`src/rtl/float_adder_arbiter_if.sv`:
```
// Requester, response and adder-side signals of float_adder_arbiter.
// slave: the arbiter's view; master: the requester/consumer/adder side.
interface float_adder_arbiter_if #(
  parameter int N_REQ = 4,
  parameter int ID_W  = $clog2(N_REQ)
);
  logic [N_REQ-1:0]    req_valid_i;
  logic [N_REQ-1:0]    req_ready_o;
  logic [32*N_REQ-1:0] req_a_i;
  logic [32*N_REQ-1:0] req_b_i;
  logic                rsp_valid_o;
  logic                rsp_ready_i;
  logic [31:0]         rsp_sum_o;
  logic [ID_W-1:0]     rsp_id_o;
  logic                fa_start_o;
  logic [31:0]         fa_a_o;
  logic [31:0]         fa_b_o;
  logic                fa_busy_i;
  logic [31:0]         fa_sum_i;

  modport slave (
    input  req_valid_i, req_a_i, req_b_i, rsp_ready_i, fa_busy_i, fa_sum_i,
    output req_ready_o, rsp_valid_o, rsp_sum_o, rsp_id_o, fa_start_o, fa_a_o, fa_b_o
  );

  modport master (
    output req_valid_i, req_a_i, req_b_i, rsp_ready_i, fa_busy_i, fa_sum_i,
    input  req_ready_o, rsp_valid_o, rsp_sum_o, rsp_id_o, fa_start_o, fa_a_o, fa_b_o
  );
endinterface

```
`src/rtl/float_adder_arbiter.sv`:
```
// Shares one multi-cycle float adder among N_REQ requesters, one operation at a time.
// Define FLOAT_ARB_ROUND_ROBIN_EN for round-robin grants; otherwise lowest index wins.
//
// state       | meaning
// S_IDLE      | waiting for a valid request while the adder is idle; grant issued here
// S_LAUNCH    | one-cycle start pulse to the adder
// S_WAIT_ACK  | waiting for the adder to raise busy
// S_WAIT_DONE | adder busy; sum captured on the first idle cycle
// S_RESP      | response held until the consumer takes it
module float_adder_arbiter #(
  parameter int N_REQ = 4,
  parameter int ID_W  = $clog2(N_REQ)
) (
  input logic                  clk_i,
  input logic                  rst_i,
  float_adder_arbiter_if.slave bus
);
  typedef enum logic [2:0] {S_IDLE, S_LAUNCH, S_WAIT_ACK, S_WAIT_DONE, S_RESP} state_t;

  state_t           r_state;
  state_t           w_next;
  logic [ID_W-1:0]  w_gnt;
  logic [ID_W-1:0]  r_id;
  logic             w_any;
  logic             w_accept;
  logic [31:0]      w_a;
  logic [31:0]      w_b;
  logic [31:0]      r_a;
  logic [31:0]      r_b;
  logic [31:0]      r_sum;
  logic [N_REQ-1:0] w_ready;

`ifdef FLOAT_ARB_ROUND_ROBIN_EN
  logic [ID_W-1:0] r_ptr;
  logic [ID_W-1:0] w_idx;

  // r_ptr is the first index searched: one past the last granted requester
  always_comb begin
    w_any = 1'b0;
    w_gnt = '0;
    w_idx = '0;
    for (int i = N_REQ - 1; i >= 0; i--) begin
      w_idx = ID_W'((int'(r_ptr) + i) % N_REQ);
      if (bus.req_valid_i[w_idx]) begin
        w_any = 1'b1;
        w_gnt = w_idx;
      end
    end
  end

  always_ff @(posedge clk_i or posedge rst_i) begin
    if (rst_i)
      r_ptr <= '0;
    else if (w_accept)
      r_ptr <= (w_gnt == ID_W'(N_REQ - 1)) ? '0 : w_gnt + ID_W'(1);
  end
`else
  always_comb begin
    w_any = 1'b0;
    w_gnt = '0;
    for (int i = N_REQ - 1; i >= 0; i--) begin
      if (bus.req_valid_i[i]) begin
        w_any = 1'b1;
        w_gnt = ID_W'(i);
      end
    end
  end
`endif

  // A busy adder (e.g. still draining after our reset) blocks new grants
  assign w_accept = (r_state == S_IDLE) && w_any && !bus.fa_busy_i && !rst_i;

  always_comb begin
    w_ready = '0;
    w_a     = '0;
    w_b     = '0;
    for (int i = 0; i < N_REQ; i++) begin
      if (ID_W'(i) == w_gnt) begin
        w_a = bus.req_a_i[32*i +: 32];
        w_b = bus.req_b_i[32*i +: 32];
      end
    end
    if (w_accept) w_ready[w_gnt] = 1'b1;
  end

  always_ff @(posedge clk_i or posedge rst_i) begin
    if (rst_i) r_state <= S_IDLE;
    else       r_state <= w_next;
  end

  always_comb begin
    w_next = r_state;
    case (r_state)
      S_IDLE:      if (w_accept) w_next = S_LAUNCH;
      S_LAUNCH:    w_next = S_WAIT_ACK;
      S_WAIT_ACK:  if (bus.fa_busy_i) w_next = S_WAIT_DONE;
      S_WAIT_DONE: if (!bus.fa_busy_i) w_next = S_RESP;
      S_RESP:      if (bus.rsp_ready_i) w_next = S_IDLE;
      default:     w_next = S_IDLE;
    endcase
  end

  always_ff @(posedge clk_i or posedge rst_i) begin
    if (rst_i) begin
      r_a   <= '0;
      r_b   <= '0;
      r_id  <= '0;
      r_sum <= '0;
    end else begin
      if (w_accept) begin
        r_a  <= w_a;
        r_b  <= w_b;
        r_id <= w_gnt;
      end
      if (r_state == S_WAIT_DONE && !bus.fa_busy_i) r_sum <= bus.fa_sum_i;
    end
  end

  assign bus.req_ready_o = w_ready;
  assign bus.fa_start_o  = (r_state == S_LAUNCH);
  assign bus.fa_a_o      = r_a;
  assign bus.fa_b_o      = r_b;
  assign bus.rsp_valid_o = (r_state == S_RESP);
  assign bus.rsp_sum_o   = r_sum;
  assign bus.rsp_id_o    = r_id;
endmodule

```
`src/flat_wrapper.sv`:
```
// flat-port wrapper written by rule: the top's interface ports become plain ports
module float_adder_arbiter_flat 
#(
  parameter int N_REQ = 4,
  parameter int ID_W  = $clog2(N_REQ)
)
  (clk_i, rst_i, bus_req_valid_i, bus_req_a_i, bus_req_b_i, bus_rsp_ready_i, bus_fa_busy_i, bus_fa_sum_i, bus_req_ready_o, bus_rsp_valid_o, bus_rsp_sum_o, bus_rsp_id_o, bus_fa_start_o, bus_fa_a_o, bus_fa_b_o);
  float_adder_arbiter_if #(.N_REQ(N_REQ), .ID_W(ID_W)) bus_i ();
  input logic clk_i;
  input logic rst_i;
  input wire logic [$bits(bus_i.req_valid_i)-1:0] bus_req_valid_i;
  input wire logic [$bits(bus_i.req_a_i)-1:0] bus_req_a_i;
  input wire logic [$bits(bus_i.req_b_i)-1:0] bus_req_b_i;
  input wire logic [$bits(bus_i.rsp_ready_i)-1:0] bus_rsp_ready_i;
  input wire logic [$bits(bus_i.fa_busy_i)-1:0] bus_fa_busy_i;
  input wire logic [$bits(bus_i.fa_sum_i)-1:0] bus_fa_sum_i;
  output wire logic [$bits(bus_i.req_ready_o)-1:0] bus_req_ready_o;
  output wire logic [$bits(bus_i.rsp_valid_o)-1:0] bus_rsp_valid_o;
  output wire logic [$bits(bus_i.rsp_sum_o)-1:0] bus_rsp_sum_o;
  output wire logic [$bits(bus_i.rsp_id_o)-1:0] bus_rsp_id_o;
  output wire logic [$bits(bus_i.fa_start_o)-1:0] bus_fa_start_o;
  output wire logic [$bits(bus_i.fa_a_o)-1:0] bus_fa_a_o;
  output wire logic [$bits(bus_i.fa_b_o)-1:0] bus_fa_b_o;
  assign bus_i.req_valid_i = bus_req_valid_i;
  assign bus_i.req_a_i = bus_req_a_i;
  assign bus_i.req_b_i = bus_req_b_i;
  assign bus_i.rsp_ready_i = bus_rsp_ready_i;
  assign bus_i.fa_busy_i = bus_fa_busy_i;
  assign bus_i.fa_sum_i = bus_fa_sum_i;
  assign bus_req_ready_o = bus_i.req_ready_o;
  assign bus_rsp_valid_o = bus_i.rsp_valid_o;
  assign bus_rsp_sum_o = bus_i.rsp_sum_o;
  assign bus_rsp_id_o = bus_i.rsp_id_o;
  assign bus_fa_start_o = bus_i.fa_start_o;
  assign bus_fa_a_o = bus_i.fa_a_o;
  assign bus_fa_b_o = bus_i.fa_b_o;
  float_adder_arbiter #(.N_REQ(N_REQ), .ID_W(ID_W)) u_core (.clk_i(clk_i), .rst_i(rst_i), .bus(bus_i));
endmodule
```
`config.mk`:
```
export PLATFORM = asap7
export DESIGN_NAME = float_adder_arbiter_flat
export DESIGN_NICKNAME = d
export VERILOG_FILES = /design/src/rtl/float_adder_arbiter_if.sv /design/src/rtl/float_adder_arbiter.sv /design/src/flat_wrapper.sv
export SDC_FILE = /design/constraint.sdc
export NUM_CORES = 1
export LEC_CHECK = 0
export BUFFER_PORTS_ARGS = -buffer_cell BUFx2_ASAP7_75t_R
export CAP_MARGIN = 20
export CORE_AREA = 1.2 1.2 14.5 14.7
export CORNER = BC
export CTS_BUF_LIST = BUFx8_ASAP7_75t_R
export DETAILED_ROUTE_END_ITERATION = 16
export DIE_AREA = 0 0 15.7 15.9
export GPL_ROUTABILITY_DRIVEN = 1
export PLACE_DENSITY = 0.88
export SYNTH_ARGS = -nofsm -noshare
export SYNTH_HDL_FRONTEND = slang
export SYNTH_SLANG_ARGS = --single-unit
export TNS_END_PERCENT = 1
```
`constraint.sdc`:
```
# times in ps, capacitances in fF
create_clock -name clk_i -period 564 [get_ports clk_i]
set_input_delay 141 -clock clk_i [delete_from_list [all_inputs] [get_ports clk_i]]
set_output_delay 141 -clock clk_i [all_outputs]
set_load 0.5 [all_outputs]
```
`asap7_excerpts/config.mk`:
```
# Excerpt of asap7/config.mk
# A value set with ?= is a default, which the design's own settings replace.
export DONT_USE_CELLS          = *x1p*_ASAP7* *xp*_ASAP7*
export DONT_USE_CELLS          += SDF* ICG*
export PLACE_DENSITY ?= 0.60
export MIN_ROUTING_LAYER       ?= M2
export MIN_CLK_ROUTING_LAYER   ?= M4
export MAX_ROUTING_LAYER       ?= M7
```
`asap7_excerpts/tech.lef`:
```
# Excerpt of asap7/lef/asap7_tech_1x_201209.lef
LAYER M2
  TYPE ROUTING ;
  DIRECTION HORIZONTAL ;
  WIDTH 0.018 ;
  PITCH 0.045 0.036 ;
END M2
LAYER M3
  TYPE ROUTING ;
  DIRECTION VERTICAL ;
  PITCH 0.036 ;
  WIDTH 0.018 ;
END M3
LAYER M4
  TYPE ROUTING ;
  DIRECTION HORIZONTAL ;
  PITCH 0.048 ;
  WIDTH 0.024 ;
END M4
LAYER M5
  TYPE ROUTING ;
  DIRECTION VERTICAL ;
  PITCH 0.048 ;
  WIDTH 0.024 ;
END M5
LAYER M6
  TYPE ROUTING ;
  DIRECTION HORIZONTAL ;
  PITCH 0.064 ;
  WIDTH 0.032 ;
END M6
LAYER M7
  TYPE ROUTING ;
  DIRECTION VERTICAL ;
  PITCH 0.064 ;
  WIDTH 0.032 ;
  TYPE ROUTING ;
  DIRECTION VERTICAL ;
END M7
# Excerpt of asap7/lef/asap7sc7p5t_28_R_1x_220121a.lef
SITE asap7sc7p5t
  CLASS CORE ;
  SIZE 0.054 BY 0.270 ;
END asap7sc7p5t
```
`asap7_excerpts/setRC.tcl`:
```
# Excerpt of asap7/setRC.tcl
# Resistance in kohm and capacitance in fF, per um of wire. Final timing uses extracted values instead.
set_layer_rc -layer M2 -resistance 4.62311E-02 -capacitance 1.84542E-01
set_layer_rc -layer M3 -resistance 3.63251E-02 -capacitance 1.53955E-01
set_layer_rc -layer M4 -resistance 2.03083E-02 -capacitance 1.89434E-01
set_layer_rc -layer M5 -resistance 1.93005E-02 -capacitance 1.71593E-01
set_layer_rc -layer M6 -resistance 1.18619E-02 -capacitance 1.76146E-01
set_layer_rc -layer M7 -resistance 1.25311E-02 -capacitance 1.47030E-01
set_wire_rc -signal -resistance 3.23151E-02 -capacitance 1.73323E-01
set_wire_rc -clock -resistance 5.13971E-02 -capacitance 1.44549E-01
```
`asap7_excerpts/cells.lib`:
```
/* Excerpt of the cell library that the flow read, with its values unchanged. Cells: for some kinds
   of gate, the type with the most total area after synthesis of run 1. It also covers part of the
   worst setup path after synthesis of run 1. Delay tables are given for some arcs of that path, cut
   to the rows and columns near its slews and loads. Units and nominal conditions, the same in each
   file, are given once. Everything else is left out. */
/* asap7/lib/NLDM/asap7sc7p5t_AO_RVT_FF_nldm_211120.lib.gz */
library (asap7sc7p5t_AO_RVT_FF_nldm_211120) {
  delay_model : table_lookup;
  capacitive_load_unit (1,ff);
  leakage_power_unit : "1pW";
  time_unit : "1ps";
  voltage_unit : "1V";
  input_threshold_pct_fall : 50;
  input_threshold_pct_rise : 50;
  nom_temperature : 0;
  nom_voltage : 0.77;
  output_threshold_pct_fall : 50;
  output_threshold_pct_rise : 50;
  slew_lower_threshold_pct_fall : 10;
  slew_lower_threshold_pct_rise : 10;
  slew_upper_threshold_pct_fall : 90;
  slew_upper_threshold_pct_rise : 90;
  operating_conditions (PVT_0P77V_0C) {
    process : 1;
    temperature : 0;
    voltage : 0.77;
  }
  cell (AO222x2_ASAP7_75t_R) {
    area : 0.17496;
    leakage_power () {
      value : 140.366;
    }
    pin (Y) {
      direction : output;
      function : "(A1 * A2) + (B1 * B2) + (C1 * C2)";
    }
    pin (A1) {
      direction : input;
      capacitance : 0.612009;
      rise_capacitance : 0.604263;
      fall_capacitance : 0.612009;
    }
    pin (A2) {
      direction : input;
      capacitance : 0.577875;
      rise_capacitance : 0.577875;
      fall_capacitance : 0.577731;
    }
    pin (B1) {
      direction : input;
      capacitance : 0.608173;
      rise_capacitance : 0.601094;
      fall_capacitance : 0.608173;
    }
    pin (B2) {
      direction : input;
      capacitance : 0.561761;
      rise_capacitance : 0.561761;
      fall_capacitance : 0.56087;
    }
    pin (C1) {
      direction : input;
      capacitance : 0.652363;
      rise_capacitance : 0.652363;
      fall_capacitance : 0.652259;
    }
    pin (C2) {
      direction : input;
      capacitance : 0.609353;
      rise_capacitance : 0.609353;
      fall_capacitance : 0.602179;
    }
  }
}
/* asap7/lib/NLDM/asap7sc7p5t_INVBUF_RVT_FF_nldm_220122.lib.gz */
library (asap7sc7p5t_INVBUF_RVT_FF_nldm_211120) {
  lu_table_template (delay_template_7x7_x1) {
    variable_1 : input_net_transition;
    variable_2 : total_output_net_capacitance;
  }
  cell (BUFx2_ASAP7_75t_R) {
    area : 0.0729;
    pin (Y) {
      direction : output;
      function : "A";
      timing () {
        related_pin : "A";
        timing_sense : positive_unate;
        timing_type : combinational;
        cell_rise (delay_template_7x7_x1) {
          index_1 ("5, 10, 20");
          index_2 ("5.76, 11.52, 23.04");
          values ( \
            "19.2469, 27.0069, 42.2618", \
            "20.7855, 28.5441, 43.7948", \
            "23.4934, 31.2509, 46.5124" \
          );
        }
      }
    }
    pin (A) {
      direction : input;
      capacitance : 0.577042;
      rise_capacitance : 0.577042;
      fall_capacitance : 0.576706;
    }
  }
  cell (BUFx6f_ASAP7_75t_R) {
    area : 0.1458;
    pin (Y) {
      direction : output;
      function : "A";
      timing () {
        related_pin : "A";
        timing_sense : positive_unate;
        timing_type : combinational;
        cell_rise (delay_template_7x7_x1) {
          index_1 ("10, 20");
          index_2 ("5.76, 11.52");
          values ( \
            "14.4453, 17.3573", \
            "17.0001, 19.9247" \
          );
        }
        cell_fall (delay_template_7x7_x1) {
          index_1 ("5, 10");
          index_2 ("2.88, 5.76, 11.52");
          values ( \
            "11.6621, 13.293, 16.0337", \
            "13.3651, 14.9841, 17.745" \
          );
        }
      }
    }
    pin (A) {
      direction : input;
      capacitance : 1.33316;
      rise_capacitance : 1.33316;
      fall_capacitance : 1.32962;
    }
  }
}
/* asap7/lib/NLDM/asap7sc7p5t_OA_RVT_FF_nldm_211120.lib.gz */
library (asap7sc7p5t_OA_RVT_FF_nldm_211120) {
  cell (OA22x2_ASAP7_75t_R) {
    area : 0.1458;
    leakage_power () {
      value : 128.565;
    }
    pin (Y) {
      direction : output;
      function : "(A1 * B1) + (A1 * B2) + (A2 * B1) + (A2 * B2)";
    }
    pin (A1) {
      direction : input;
      capacitance : 0.610814;
      rise_capacitance : 0.603169;
      fall_capacitance : 0.610814;
    }
    pin (A2) {
      direction : input;
      capacitance : 0.649591;
      rise_capacitance : 0.649288;
      fall_capacitance : 0.649591;
    }
    pin (B1) {
      direction : input;
      capacitance : 0.563203;
      rise_capacitance : 0.563203;
      fall_capacitance : 0.562858;
    }
    pin (B2) {
      direction : input;
      capacitance : 0.618206;
      rise_capacitance : 0.618206;
      fall_capacitance : 0.611621;
    }
  }
}
/* asap7/lib/NLDM/asap7sc7p5t_SIMPLE_RVT_FF_nldm_211120.lib.gz */
library (asap7sc7p5t_SIMPLE_RVT_FF_nldm_250407) {
  lu_table_template (delay_template_7x7) {
    variable_1 : input_net_transition;
    variable_2 : total_output_net_capacitance;
  }
  cell (AND2x2_ASAP7_75t_R) {
    area : 0.08748;
    pin (Y) {
      direction : output;
      function : "(A * B)";
      timing () {
        related_pin : "B";
        timing_sense : positive_unate;
        timing_type : combinational;
        cell_rise (delay_template_7x7) {
          index_1 ("20, 40, 80");
          index_2 ("1.44, 2.88");
          values ( \
            "18.674, 21.1732", \
            "22.2, 24.7497", \
            "26.787, 29.3834" \
          );
        }
      }
    }
    pin (A) {
      direction : input;
      capacitance : 0.565527;
      rise_capacitance : 0.565527;
      fall_capacitance : 0.554236;
    }
    pin (B) {
      direction : input;
      capacitance : 0.577011;
      rise_capacitance : 0.576139;
      fall_capacitance : 0.577011;
    }
  }
  cell (AND3x2_ASAP7_75t_R) {
    area : 0.10206;
    pin (Y) {
      direction : output;
      function : "(A * B * C)";
      timing () {
        related_pin : "C";
        timing_sense : positive_unate;
        timing_type : combinational;
        cell_rise (delay_template_7x7) {
          index_1 ("5, 10, 20, 40");
          index_2 ("1.44, 2.88");
          values ( \
            "20.8595, 23.7911", \
            "21.5565, 24.4839", \
            "22.8341, 25.763", \
            "24.8464, 27.8319" \
          );
        }
      }
    }
    pin (A) {
      direction : input;
      capacitance : 0.654126;
      rise_capacitance : 0.653265;
      fall_capacitance : 0.654126;
    }
    pin (B) {
      direction : input;
      capacitance : 0.612335;
      rise_capacitance : 0.612335;
      fall_capacitance : 0.60135;
    }
    pin (C) {
      direction : input;
      capacitance : 0.645518;
      rise_capacitance : 0.645518;
      fall_capacitance : 0.633676;
    }
  }
  cell (NOR2x1_ASAP7_75t_R) {
    area : 0.08748;
    pin (Y) {
      direction : output;
      function : "(!A * !B)";
      timing () {
        related_pin : "B";
        timing_sense : negative_unate;
        timing_type : combinational;
        cell_rise (delay_template_7x7) {
          index_1 ("5, 10");
          index_2 ("0.72, 1.44");
          values ( \
            "5.97304, 7.93538", \
            "7.35075, 9.4301" \
          );
        }
      }
    }
    pin (A) {
      direction : input;
      capacitance : 1.08944;
      rise_capacitance : 1.05275;
      fall_capacitance : 1.08944;
    }
    pin (B) {
      direction : input;
      capacitance : 1.10419;
      rise_capacitance : 1.10419;
      fall_capacitance : 1.10223;
    }
  }
}
/* asap7/lib/NLDM/asap7sc7p5t_SEQ_RVT_FF_nldm_220123.lib */
library (asap7sc7p5t_SEQ_RVT_FF_nldm_220123) {
  cell (DFFASRHQNx1_ASAP7_75t_R) {
    area : 0.37908;
    leakage_power () {
      value : 190.671;
    }
    pin (QN) {
      direction : output;
      function : "IQN";
    }
    pin (CLK) {
      direction : input;
      capacitance : 0.503152;
      rise_capacitance : 0.503152;
      fall_capacitance : 0.502958;
    }
    pin (D) {
      direction : input;
      capacitance : 0.623429;
      rise_capacitance : 0.623429;
      fall_capacitance : 0.620511;
    }
    pin (RESETN) {
      direction : input;
      capacitance : 0.802909;
      rise_capacitance : 0.802909;
      fall_capacitance : 0.800303;
    }
    pin (SETN) {
      direction : input;
      capacitance : 1.16446;
      rise_capacitance : 1.16211;
      fall_capacitance : 1.16446;
    }
    ff (IQN,IQNN) {
      clear : "!SETN";
      clocked_on : "CLK";
      next_state : "!D";
      preset : "!RESETN";
    }
  }
}
```
Cells and area after synthesis of run 1, for the excerpt's cell types
- instances and area (cell ; number ; area of all instances (sq um)):
    DFFASRHQNx1 ; 101 ; 38.287
    AO222x2 ; 64 ; 11.197
    OA22x2 ; 64 ; 9.331
    BUFx2 ; 29 ; 2.114
    AND2x2 ; 10 ; 0.875
    BUFx6f ; 6 ; 0.875
    NOR2x1 ; 2 ; 0.175
    AND3x2 ; 1 ; 0.102
    types not in the excerpt (15) ; 332 ; 25.078
    all cells ; 609 ; 88.034

Slew, load and delay along the worst setup path after synthesis of run 1
OpenSTA, ideal clock, no wires.
- path type: input port to output port
- arrival at the input port: 141.0 ps
- arcs (cell ; arc ; transitions ; input slew (ps) ; fanout ; output load (fF) ; arc delay (ps) ; arrival at the output (ps)):
    BUFx6f ; A to Y ; fall to fall ; 0.0 ; 7 ; 5.76 ; 11.6 ; 152.6
    NOR2x1 ; B to Y ; fall to rise ; 8.3 ; 2 ; 1.22 ; 8.3 ; 160.9
    AND3x2 ; C to Y ; rise to rise ; 11.1 ; 2 ; 1.91 ; 22.7 ; 183.6
    BUFx6f ; A to Y ; rise to rise ; 11.8 ; 10 ; 5.77 ; 14.9 ; 198.5
    BUFx2 ; A to Y ; rise to rise ; 9.2 ; 10 ; 5.78 ; 20.6 ; 219.0
    AND2x2 ; B to Y ; rise to rise ; 20.0 ; 1 ; 0.50 ; 17.0 ; 236.1
- arrival: 236.1 ps
- data required time: 423.0 ps
- slack: 186.9 ps

==> metrics.txt, run 1 <==
crit path kind input port to output port; Starting Density between 50 and 60%; Final Hold Fails 0; H-tree depth 3; Port-buffer cells 399; grt total ovfl 0; overall routing resource usage 12.4%; crit-path most repeated cell BUFx2; setup TNS 0 ps; Clock Path Buffers 2; Crit Path Max Fanout 8; Die X approximately 16 microns; Worst-Margin Slew 218 ps; first-pass GRT wire length 3900 microns; nets@finish 1370; Resize count post-CTS 0; pwr/cell area 11000 nW/um^2; WP data arrival 239 ps; Cells after Synth 609; FF+latch count, synth approximately 100; CTS clock-pin slew for the worst setup and hold paths around 15 ps; Max IR drop VDD 3.25 mV; M2 Routed Length just over 800 microns; CTS tree done; Via Count 7937; M3 wire length 1080 microns; Die H 15.9 microns; hold-fix buffers at CTS 0; post-synthesis sequential area ratio 43.5%; Post-CTS Setup Inserts 0; Most used DFF post-synth DFFASRHQNx1; Layout area overhead 38.7%; gpl congestion between 0.5 and 0.6; final antenna-violating net count 0; Tmin final 380 ps; Skew-Pair Late Insertion Delay 42 ps; clock sinks 101; reg2reg path depth 4; fmax 2630 MHz; post-synthesis cell area 88.0 sq um; largest net degree at the start of global routing 66; Netlist cell types 23; vias in the first global route approximately 7700; Tcrit/Tclk final 67.4%; CORE AREA about 180 sq um; Worst path max stage delay approximately 39 ps; vias per cell between 6 and 7; Boundary Pins 400; Hold Path Class flip-flop to flip-flop; outcome finished, final reports clean; Worst Clk Skew around 3.1 ps; RSZ-0062 raised after global routing no; Site Rows 49; clock root buffer BUFx8; dpl hpwl 2100 microns; DRT iter0 DRCs 195; WP data required ~420 ps; Worst R2R Setup Slack around 310 ps; diode count 0; fin util 69.8%; cells along the critical path BUFx2, NOR2x1, AND3x1, AND2x2, BUFx2; WL final about 2600 microns; 1st-pass router iterations 4; Setup violations, final 0; Synth Area per Inst 0.145 sq um; Post-route DRC 0; die area 250 sq um; Buf+Inv Stages, Crit Path 2; Num CTS Buffers 9; Hold Path Cell Cnt 1; CP endpoint kind output port; ratio of cells with drive above 1 in the final layout 55.2%; synth warn 1; M4 wire length 488 microns; startpoint types input port; top cell family by delay on the critical path simple AND/OR/NAND/NOR gates; crit path max-delay cell type AND3x1; Max Cap Viol 0; WP depth 5; asr flop ratio synth 100%; Final Max Slew Viols 0; max_slew headroom 32.0%; leakage power total around 60 nW; DR WL/cell 2.25 microns
==> layer usage <==
metal  track usage (%)  part of all wire [%]
M2                24.9                    31
M7                   0                     0
M3                21.9                    41
M6                   0                     0
M4                8.38                    18
M5                6.44                   9.5
==> per-stage QoR <==
step	hold slack [ps]	instance area, sq um	power [mW]	worst slack, ps	std cells
after floorplan	38.0	92.4	0.932	187	709
after global placement	39.7	120	1.15	185	1161
after detailed placement	40.8	120	1.16	185	1161
after CTS	41.7	122	1.34	185	1177
after global routing	43.2	122	1.38	182	1177
final	41.5	122	1.34	184	1177
==> flip-flops by register name (all words and copies together) (netlist names) <==
name and count:
u_core.bus.fa_a_o 32, u_core.bus.fa_b_o 32, u_core.bus.rsp_sum_o 32, u_core.r_state 3, u_core.bus.rsp_id_o 2
==> where the power goes <==
group	total [mW]	switching (mW)	leakage, nW	internal, mW
registers	0.544	0.0637	12.3	0.481
logic	0.611	0.254	45.4	0.356
clock network	0.182	0.0906	1.85	0.0915
total	1.34	0.409	59.6	0.929
==> path summary, 6_finish.rpt <==
check | start | to
setup reg to reg | u_core.r_state[1] | u_core.bus.fa_a_o[7]
setup / recovery | bus_fa_busy_i | bus_req_ready_o[0]
hold / removal | u_core.bus.rsp_id_o[1] | u_core.bus.rsp_id_o[1]
hold reg to reg | u_core.bus.rsp_id_o[1] | u_core.bus.rsp_id_o[1]
min in group asynchronous | rst_i | u_core.bus.rsp_id_o[0]
max in group asynchronous | rst_i | u_core.bus.rsp_sum_o[4]
==> cell usage after synthesis, types with 2 or more instances <==
cell,instances,area share (%)
AND2x2,10,0.99
AND3x1,3,0.30
AO222x2,64,13
BUFx12f,5,1.5
BUFx2,29,2.4
BUFx3,12,1.2
BUFx6f,6,0.99
DFFASRHQNx1,101,43
INVx1,168,8.3
NAND2x1,34,3.4
NOR2x1,2,0.20
OA21x2,33,3.8
OA22x2,64,11
OAI21x1,67,8.9
OR3x1,3,0.30
==> area by class of cell <==
type	count	area, sq um
Inverter	168	7.36
Sequential cell	101	38.3
Fill cell	927	52.9
Clock buffer	11	1.92
Timing Repair Buffer	406	29.9
Tie cell	101	4.42
Tap cell	98	2.86
Clock inverter	5	0.306
Multi-Input combinational cell	287	37.0
==> kinds of logic (layout without fill, tap and decap cells) <==
family | Yosys count | after routing | share of synthesized area (%)
other cells | 1 | 101 | 0.0497
buf+inv | 220 | 590 | 14.4
flops | 101 | 101 | 43.5
simple gates | 56 | 56 | 5.61
compound gates | 231 | 231 | 36.4
==> layout by cell type, fill, tap and decap left out, types with 4 or more instances in the layout <==
master and count:
OA22x2 64, BUFx2 399, NAND2x1 34, TIEHIx1 101
AND2x2 10, BUFx6f 4, BUFx8 11, AO222x2 64
OAI21x1 67, OA21x2 33, INVx1 168, DFFASRHQNx1 101
Note: power is estimated with default switching activity, not from simulation.
==> run 2: changes to the inputs <==
--- a/config.mk
+++ b/config.mk
@@ -7,13 +7,13 @@
 export LEC_CHECK = 0
 export BUFFER_PORTS_ARGS = -buffer_cell BUFx2_ASAP7_75t_R
 export CAP_MARGIN = 20
-export CORE_AREA = 1.2 1.2 14.5 14.7
+export CORE_AREA = 1.2 1.2 15.7 15.9
 export CORNER = BC
 export CTS_BUF_LIST = BUFx8_ASAP7_75t_R
 export DETAILED_ROUTE_END_ITERATION = 16
-export DIE_AREA = 0 0 15.7 15.9
+export DIE_AREA = 0 0 16.9 17.1
 export GPL_ROUTABILITY_DRIVEN = 1
-export PLACE_DENSITY = 0.88
+export PLACE_DENSITY = 0.79
 export SYNTH_ARGS = -nofsm -noshare
 export SYNTH_HDL_FRONTEND = slang
 export SYNTH_SLANG_ARGS = --single-unit
==> constraint.sdc (replaced) <==
# times in ps, capacitances in fF
create_clock -name clk_i -period 340 [get_ports clk_i]
set_input_delay 85 -clock clk_i [delete_from_list [all_inputs] [get_ports clk_i]]
set_output_delay 85 -clock clk_i [all_outputs]
set_load 0.5 [all_outputs]
==> run 2 against run 1 <==
Net effect:
- combinational power rose by 64%
- non-clock buffer count rose by 12
- clock-buffer cell count fell by 1
- register-to-register slack got worse by 170 ps
- clock power rose by 62%
- first-iteration DRC count fell by 13%
- total power rose by 65%
- global-route usage fell by 1.3 points
- critical path type is now flip-flop to output port
- critical endpoint unchanged
==> metrics.txt, run 2 (same netlist as run 1, synthesis figures left out) <==
clock root buffer BUFx8; die area 289 sq um (+16%); Final Max Slew Viols 0 (unchanged); DR WL/cell 2.29 microns (+2.0%); Tcrit/Tclk final around four fifths; hold-fix buffers at CTS 0 (unchanged); Worst path max stage delay 54 ps (+15 ps); setup TNS 0 ps (unchanged); Worst Clk Skew 2.48 ps (-0.648 ps); dpl hpwl 2190 microns (+4.3%); Buf+Inv Stages, Crit Path 1 (-1); CTS tree done; fmax 3600 MHz; Max IR drop VDD 4.58 mV (+41%); grt total ovfl 0 (unchanged); Post-route DRC 0 (unchanged); Layout area overhead 40.2%; CORE AREA 206 sq um (+18%); Final Hold Fails 0 (unchanged); Setup violations, final 0 (unchanged); largest net degree at the start of global routing 65 (-1.5%); 1st-pass router iterations 4 (unchanged); Max Cap Viol 0 (unchanged); gpl congestion 0.557 (-3.3%); most frequent cells in the layout BUFx2, INVx1, DFFASRHQNx1, TIEHIx1, OAI21x1; RSZ-0062 raised after global routing no; cells along the critical path AND2x2, AND3x1, AND2x2, BUFx2; Clock Path Buffers 2 (unchanged); Post-CTS Setup Inserts 0 (unchanged); Crit Path Max Fanout 8 (unchanged); ratio of cells with drive above 1 in the final layout 55.5% (+0.31 points); max_slew headroom 46.7% (+15 points); Port-buffer cells 399 (unchanged); final antenna-violating net count 0 (unchanged); Worst-Margin Slew 171 ps (-47.0 ps); WP depth 4 (-1); vias per cell 6.77 (+0.35%); Site Rows 53 (+8.2%); WP data required 255 ps (-168 ps); nets@finish 1382 (+0.88%); Tmin final 278 ps; DRT iter0 DRCs 169 (-13%); Die X 16.9 microns (+7.6%); CTS clock-pin slew for the worst setup and hold paths 15 ps (about the same); Skew-Pair Late Insertion Delay 42 ps (about the same); WL final 2740 microns (+3.7%); reg2reg path depth 5 (+1); pwr/cell area 17800 nW/um^2 (+63%); H-tree depth 3 (unchanged); WP data arrival 193 ps (-47 ps); Via Count 8100 (+2.1%); outcome finished, final reports clean; Num CTS Buffers 9 (unchanged); vias in the first global route 7568 (-1.2%); leakage power total 60.7 nW (+1.9%); crit-path most repeated cell AND2x2; Starting Density 42.7% (-7.6 points); Boundary Pins 400 (unchanged); top cell family by delay on the critical path simple AND/OR/NAND/NOR gates; Power Total 2.20 mW (+65%); diode count 0 (unchanged); crit path max-delay cell type DFFASRHQNx1; overall routing resource usage 11.1% (-1.3 points); startpoint types flip-flop; Resize count post-CTS 0 (unchanged); first-pass GRT wire length 4070 microns (+4.4%); commonest non-fill, non-tap cell in the layout BUFx2; Hold Path Class flip-flop to flip-flop; Hold Path Cell Cnt 1 (unchanged); CP endpoint kind output port; Die H 17.1 microns (+7.5%); clock sinks 101 (unchanged); crit path kind flip-flop to output port
[run 2: final timing paths]
kind,endpoint,slack [ps],startpoint
max reg2reg,u_core.bus.fa_b_o[7],134,u_core.r_state[1]
max in group asynchronous,u_core.bus.fa_a_o[28],187,rst_i
min reg2reg,u_core.bus.rsp_id_o[1],40,u_core.bus.rsp_id_o[1]
max,bus_req_ready_o[0],62,u_core.r_state[1]
min,u_core.bus.rsp_id_o[1],40,u_core.bus.rsp_id_o[1]
min in group asynchronous,u_core.bus.rsp_sum_o[30],69,rst_i
[run 2: stage by stage]
step	cells	cell area [sq um]	setup slack, ps	hold slack [ps]	util (%)
6_report	1197	123	62.4	40.4	59.8
5_1_grt	1197	123	54.6	42.0	59.8
4_1_cts	1197	123	60.8	41.1	59.8
3_5_place_dp	1181	121	63.1	40.4	58.8
3_3_place_gp	1181	121	64.6	39.9	58.8
2_1_floorplan	709	92.4	69.5	38.0	-
[run 2: routing by layer]
layer / wire length, microns / vias to the layer above / part of all wire [%] / global-route usage, %
M7: 0 / - / 0 / 0
M6: 0 / 0 / 0 / 0
M5: 218 / 0 / 8.0 / 5.55
M4: 491 / 218 / 18 / 7.10
M3: 1130 / 786 / 41 / 19.3
M2: 903 / 4135 / 33 / 23.3
M1: - / 2961 / - / -
[run 2: layout make-up]
| class | instances | area, sq um |
|---|---|---|
| fillers | 1130 | 82.9 |
| flip-flops and latches | 101 | 38.3 |
| inverters | 168 | 7.36 |
| repair buffers | 418 | 31.1 |
| clock buffers | 10 | 1.75 |
| well taps | 106 | 3.09 |
| tie cells | 101 | 4.42 |
| multi-input cells | 287 | 37.0 |
| clock inverters | 6 | 0.379 |
[run 2: where the power goes]
| group | switching, mW | internal, mW | leakage (nW) |
|---|---|---|---|
| combinational | 0.416 | 0.587 | 46.7 |
| sequential | 0.106 | 0.797 | 12.3 |
| clock | 0.155 | 0.140 | 1.75 |
| total | 0.677 | 1.52 | 60.7 |
==> run 3: changes to the inputs <==
==> constraint.sdc (replaced) <==
# times in ps, capacitances in fF
create_clock -name clk_i -period 255 [get_ports clk_i]
set_input_delay 63.75 -clock clk_i [delete_from_list [all_inputs] [get_ports clk_i]]
set_output_delay 63.75 -clock clk_i [all_outputs]
set_load 0.5 [all_outputs]
==> run 3 against run 2 <==
Net effect:
- clock-buffer cell count fell by 1
- first-iteration DRC count rose by 45%
- clock skew down 0.64 ps
- sequential share of layout area shrank 0.33 points
- via count is 0.46% lower
- wire length shrank 0.62%
- final cell count increased by 1.2%
- sequential cell count did not move
- critical endpoint unchanged
- hold slack worse by 7.1 ps
- utilization grew 0.64 points
- non-clock buffer count increased by 15
==> metrics.txt, run 3 (same netlist as run 1, synthesis figures left out) <==
outcome finished, final reports clean; FILL cells 1125 (-0.44%); WP data arrival 178 ps (-14 ps); RSZ-0062 raised after global routing no; Die X 16.9 microns (unchanged); vias per cell 6.66 (-1.6%); Final Hold Fails 0 (unchanged); crit path kind flip-flop to output port; Reg area 38.3 sq um (unchanged); max_slew headroom 66.6% (+20 points); CORE AREA 206 sq um (unchanged); H-tree depth 3 (unchanged); CTS clock-pin slew for the worst setup and hold paths 16 ps (about the same); 1st-pass router iterations 4 (unchanged); most frequent cells in the layout BUFx2, INVx1, DFFASRHQNx1, TIEHIx1, OAI21x1; clock root buffer BUFx8; Max IR drop VDD 5.17 mV (+13%); Setup violations, final 0 (unchanged); first-pass GRT wire length 4070 microns (about the same); commonest non-fill, non-tap cell in the layout BUFx2; final antenna-violating net count 0 (unchanged); Hold Path Class input port to flip-flop; Die H 17.1 microns (unchanged); Min Hold Slack 33.3 ps (-7.11 ps); largest net degree at the start of global routing 65 (unchanged); grt total ovfl 0 (unchanged); hold-fix buffers at CTS 0 (unchanged); Via Count 8063 (-0.46%); Num CTS Buffers 9 (unchanged); ratio of cells with drive above 1 in the final layout 56.2% (+0.65 points); Tmin final 242 ps; Worst Clk Skew 1.84 ps (-0.638 ps); Resize count post-CTS 0 (unchanged); leakage power total 62.0 nW (+2.1%); Crit Path Max Fanout 5 (-3); dpl hpwl 2250 microns (+2.8%); Site Rows 53 (unchanged); overall routing resource usage 11.0% (-0.018 points); DR WL/cell 2.25 microns (-1.8%); clock sinks 101 (unchanged); nets@finish 1397 (+1.1%); Clock Path Buffers 2 (unchanged); Port-buffer cells 399 (unchanged); Final Max Slew Viols 0 (unchanged); Starting Density 42.7% (unchanged); vias in the first global route 7615 (+0.62%); Tcrit/Tclk final 94.9%; WP data required 191 ps (-64 ps); WL final 2730 microns (-0.62%); diode count 0 (unchanged); Skew-Pair Late Insertion Delay 41 ps (about the same); Post-route DRC 0 (unchanged); CTS tree done; DRT iter0 DRCs 245 (+45%); die area 289 sq um (unchanged); pwr/cell area 23500 nW/um^2 (+31%); Layout area overhead 41.7%; CP endpoint kind output port; setup TNS 0 ps (unchanged); fmax 4130 MHz; Worst-Margin Slew 107 ps (-63.9 ps); gpl congestion 0.553 (-0.58%); multi-input logic area 37.0 sq um (unchanged); Boundary Pins 400 (unchanged); Post-CTS Setup Inserts 0 (unchanged); startpoint types flip-flop; Max Cap Viol 0 (unchanged)
run 3: final timing paths:
path	slack [ps]	to	cells past startpoint	startpoint
worst max-delay path	13	bus_req_ready_o[0]	4	u_core.r_state[1]
worst min-delay path	33	u_core.bus.rsp_sum_o[31]	2	bus_fa_sum_i[31]
worst max register to register	52	u_core.bus.rsp_sum_o[3]	5	u_core.r_state[1]
worst min register to register	40	u_core.bus.rsp_id_o[1]	1	u_core.bus.rsp_id_o[1]
max in group asynchronous	153	u_core.bus.fa_b_o[1]	3	rst_i
min in group asynchronous	40	u_core.bus.rsp_sum_o[31]	2	rst_i
run 3: routing by layer:
layer	GRT usage [%]	routed length (microns)
M7	0	0
M6	0	0
M5	5.49	205
M4	6.36	466
M3	19.8	1160
M2	23.3	898
run 3: report_power, final:
part           internal (mW)  switching (mW)
sequential              1.06           0.140
clock                  0.170           0.205
combinational          0.792           0.556
total                   2.02           0.901
run 3: critical path, cell delays in order, from the launching register on:
cell,delay (ps)
DFFASRHQNx1,53
AND2x2,23
AND3x1,29
AND2x2,19
BUFx2,13
run 3: layout make-up:
cell class / instances / share of cell area [%]
flip-flops and latches: 101 / 30.7
multi-input cells: 287 / 29.7
repair buffers: 433 / 26.1
inverters: 168 / 5.90
tie cells: 101 / 3.54
well taps: 106 / 2.48
clock buffers: 9 / 1.26
clock inverters: 6 / 0.316
run 3: stage by stage:
| stage | setup slack (ps) | cell area [sq um] | power (mW) | util [%] | std cells |
|---|---|---|---|---|---|
| detailed placement | 33.7 | 123 | 2.57 | 59.5 | 1196 |
| global placement | 34.7 | 123 | 2.56 | 59.5 | 1196 |
| finish | 13.1 | 125 | 2.93 | 60.5 | 1211 |
| CTS | 11.5 | 125 | 2.94 | 60.5 | 1211 |
| floorplan | 5.75 | 92.4 | 2.06 | - | 709 |
| global route | 6.22 | 125 | 3.03 | 60.5 | 1211 |
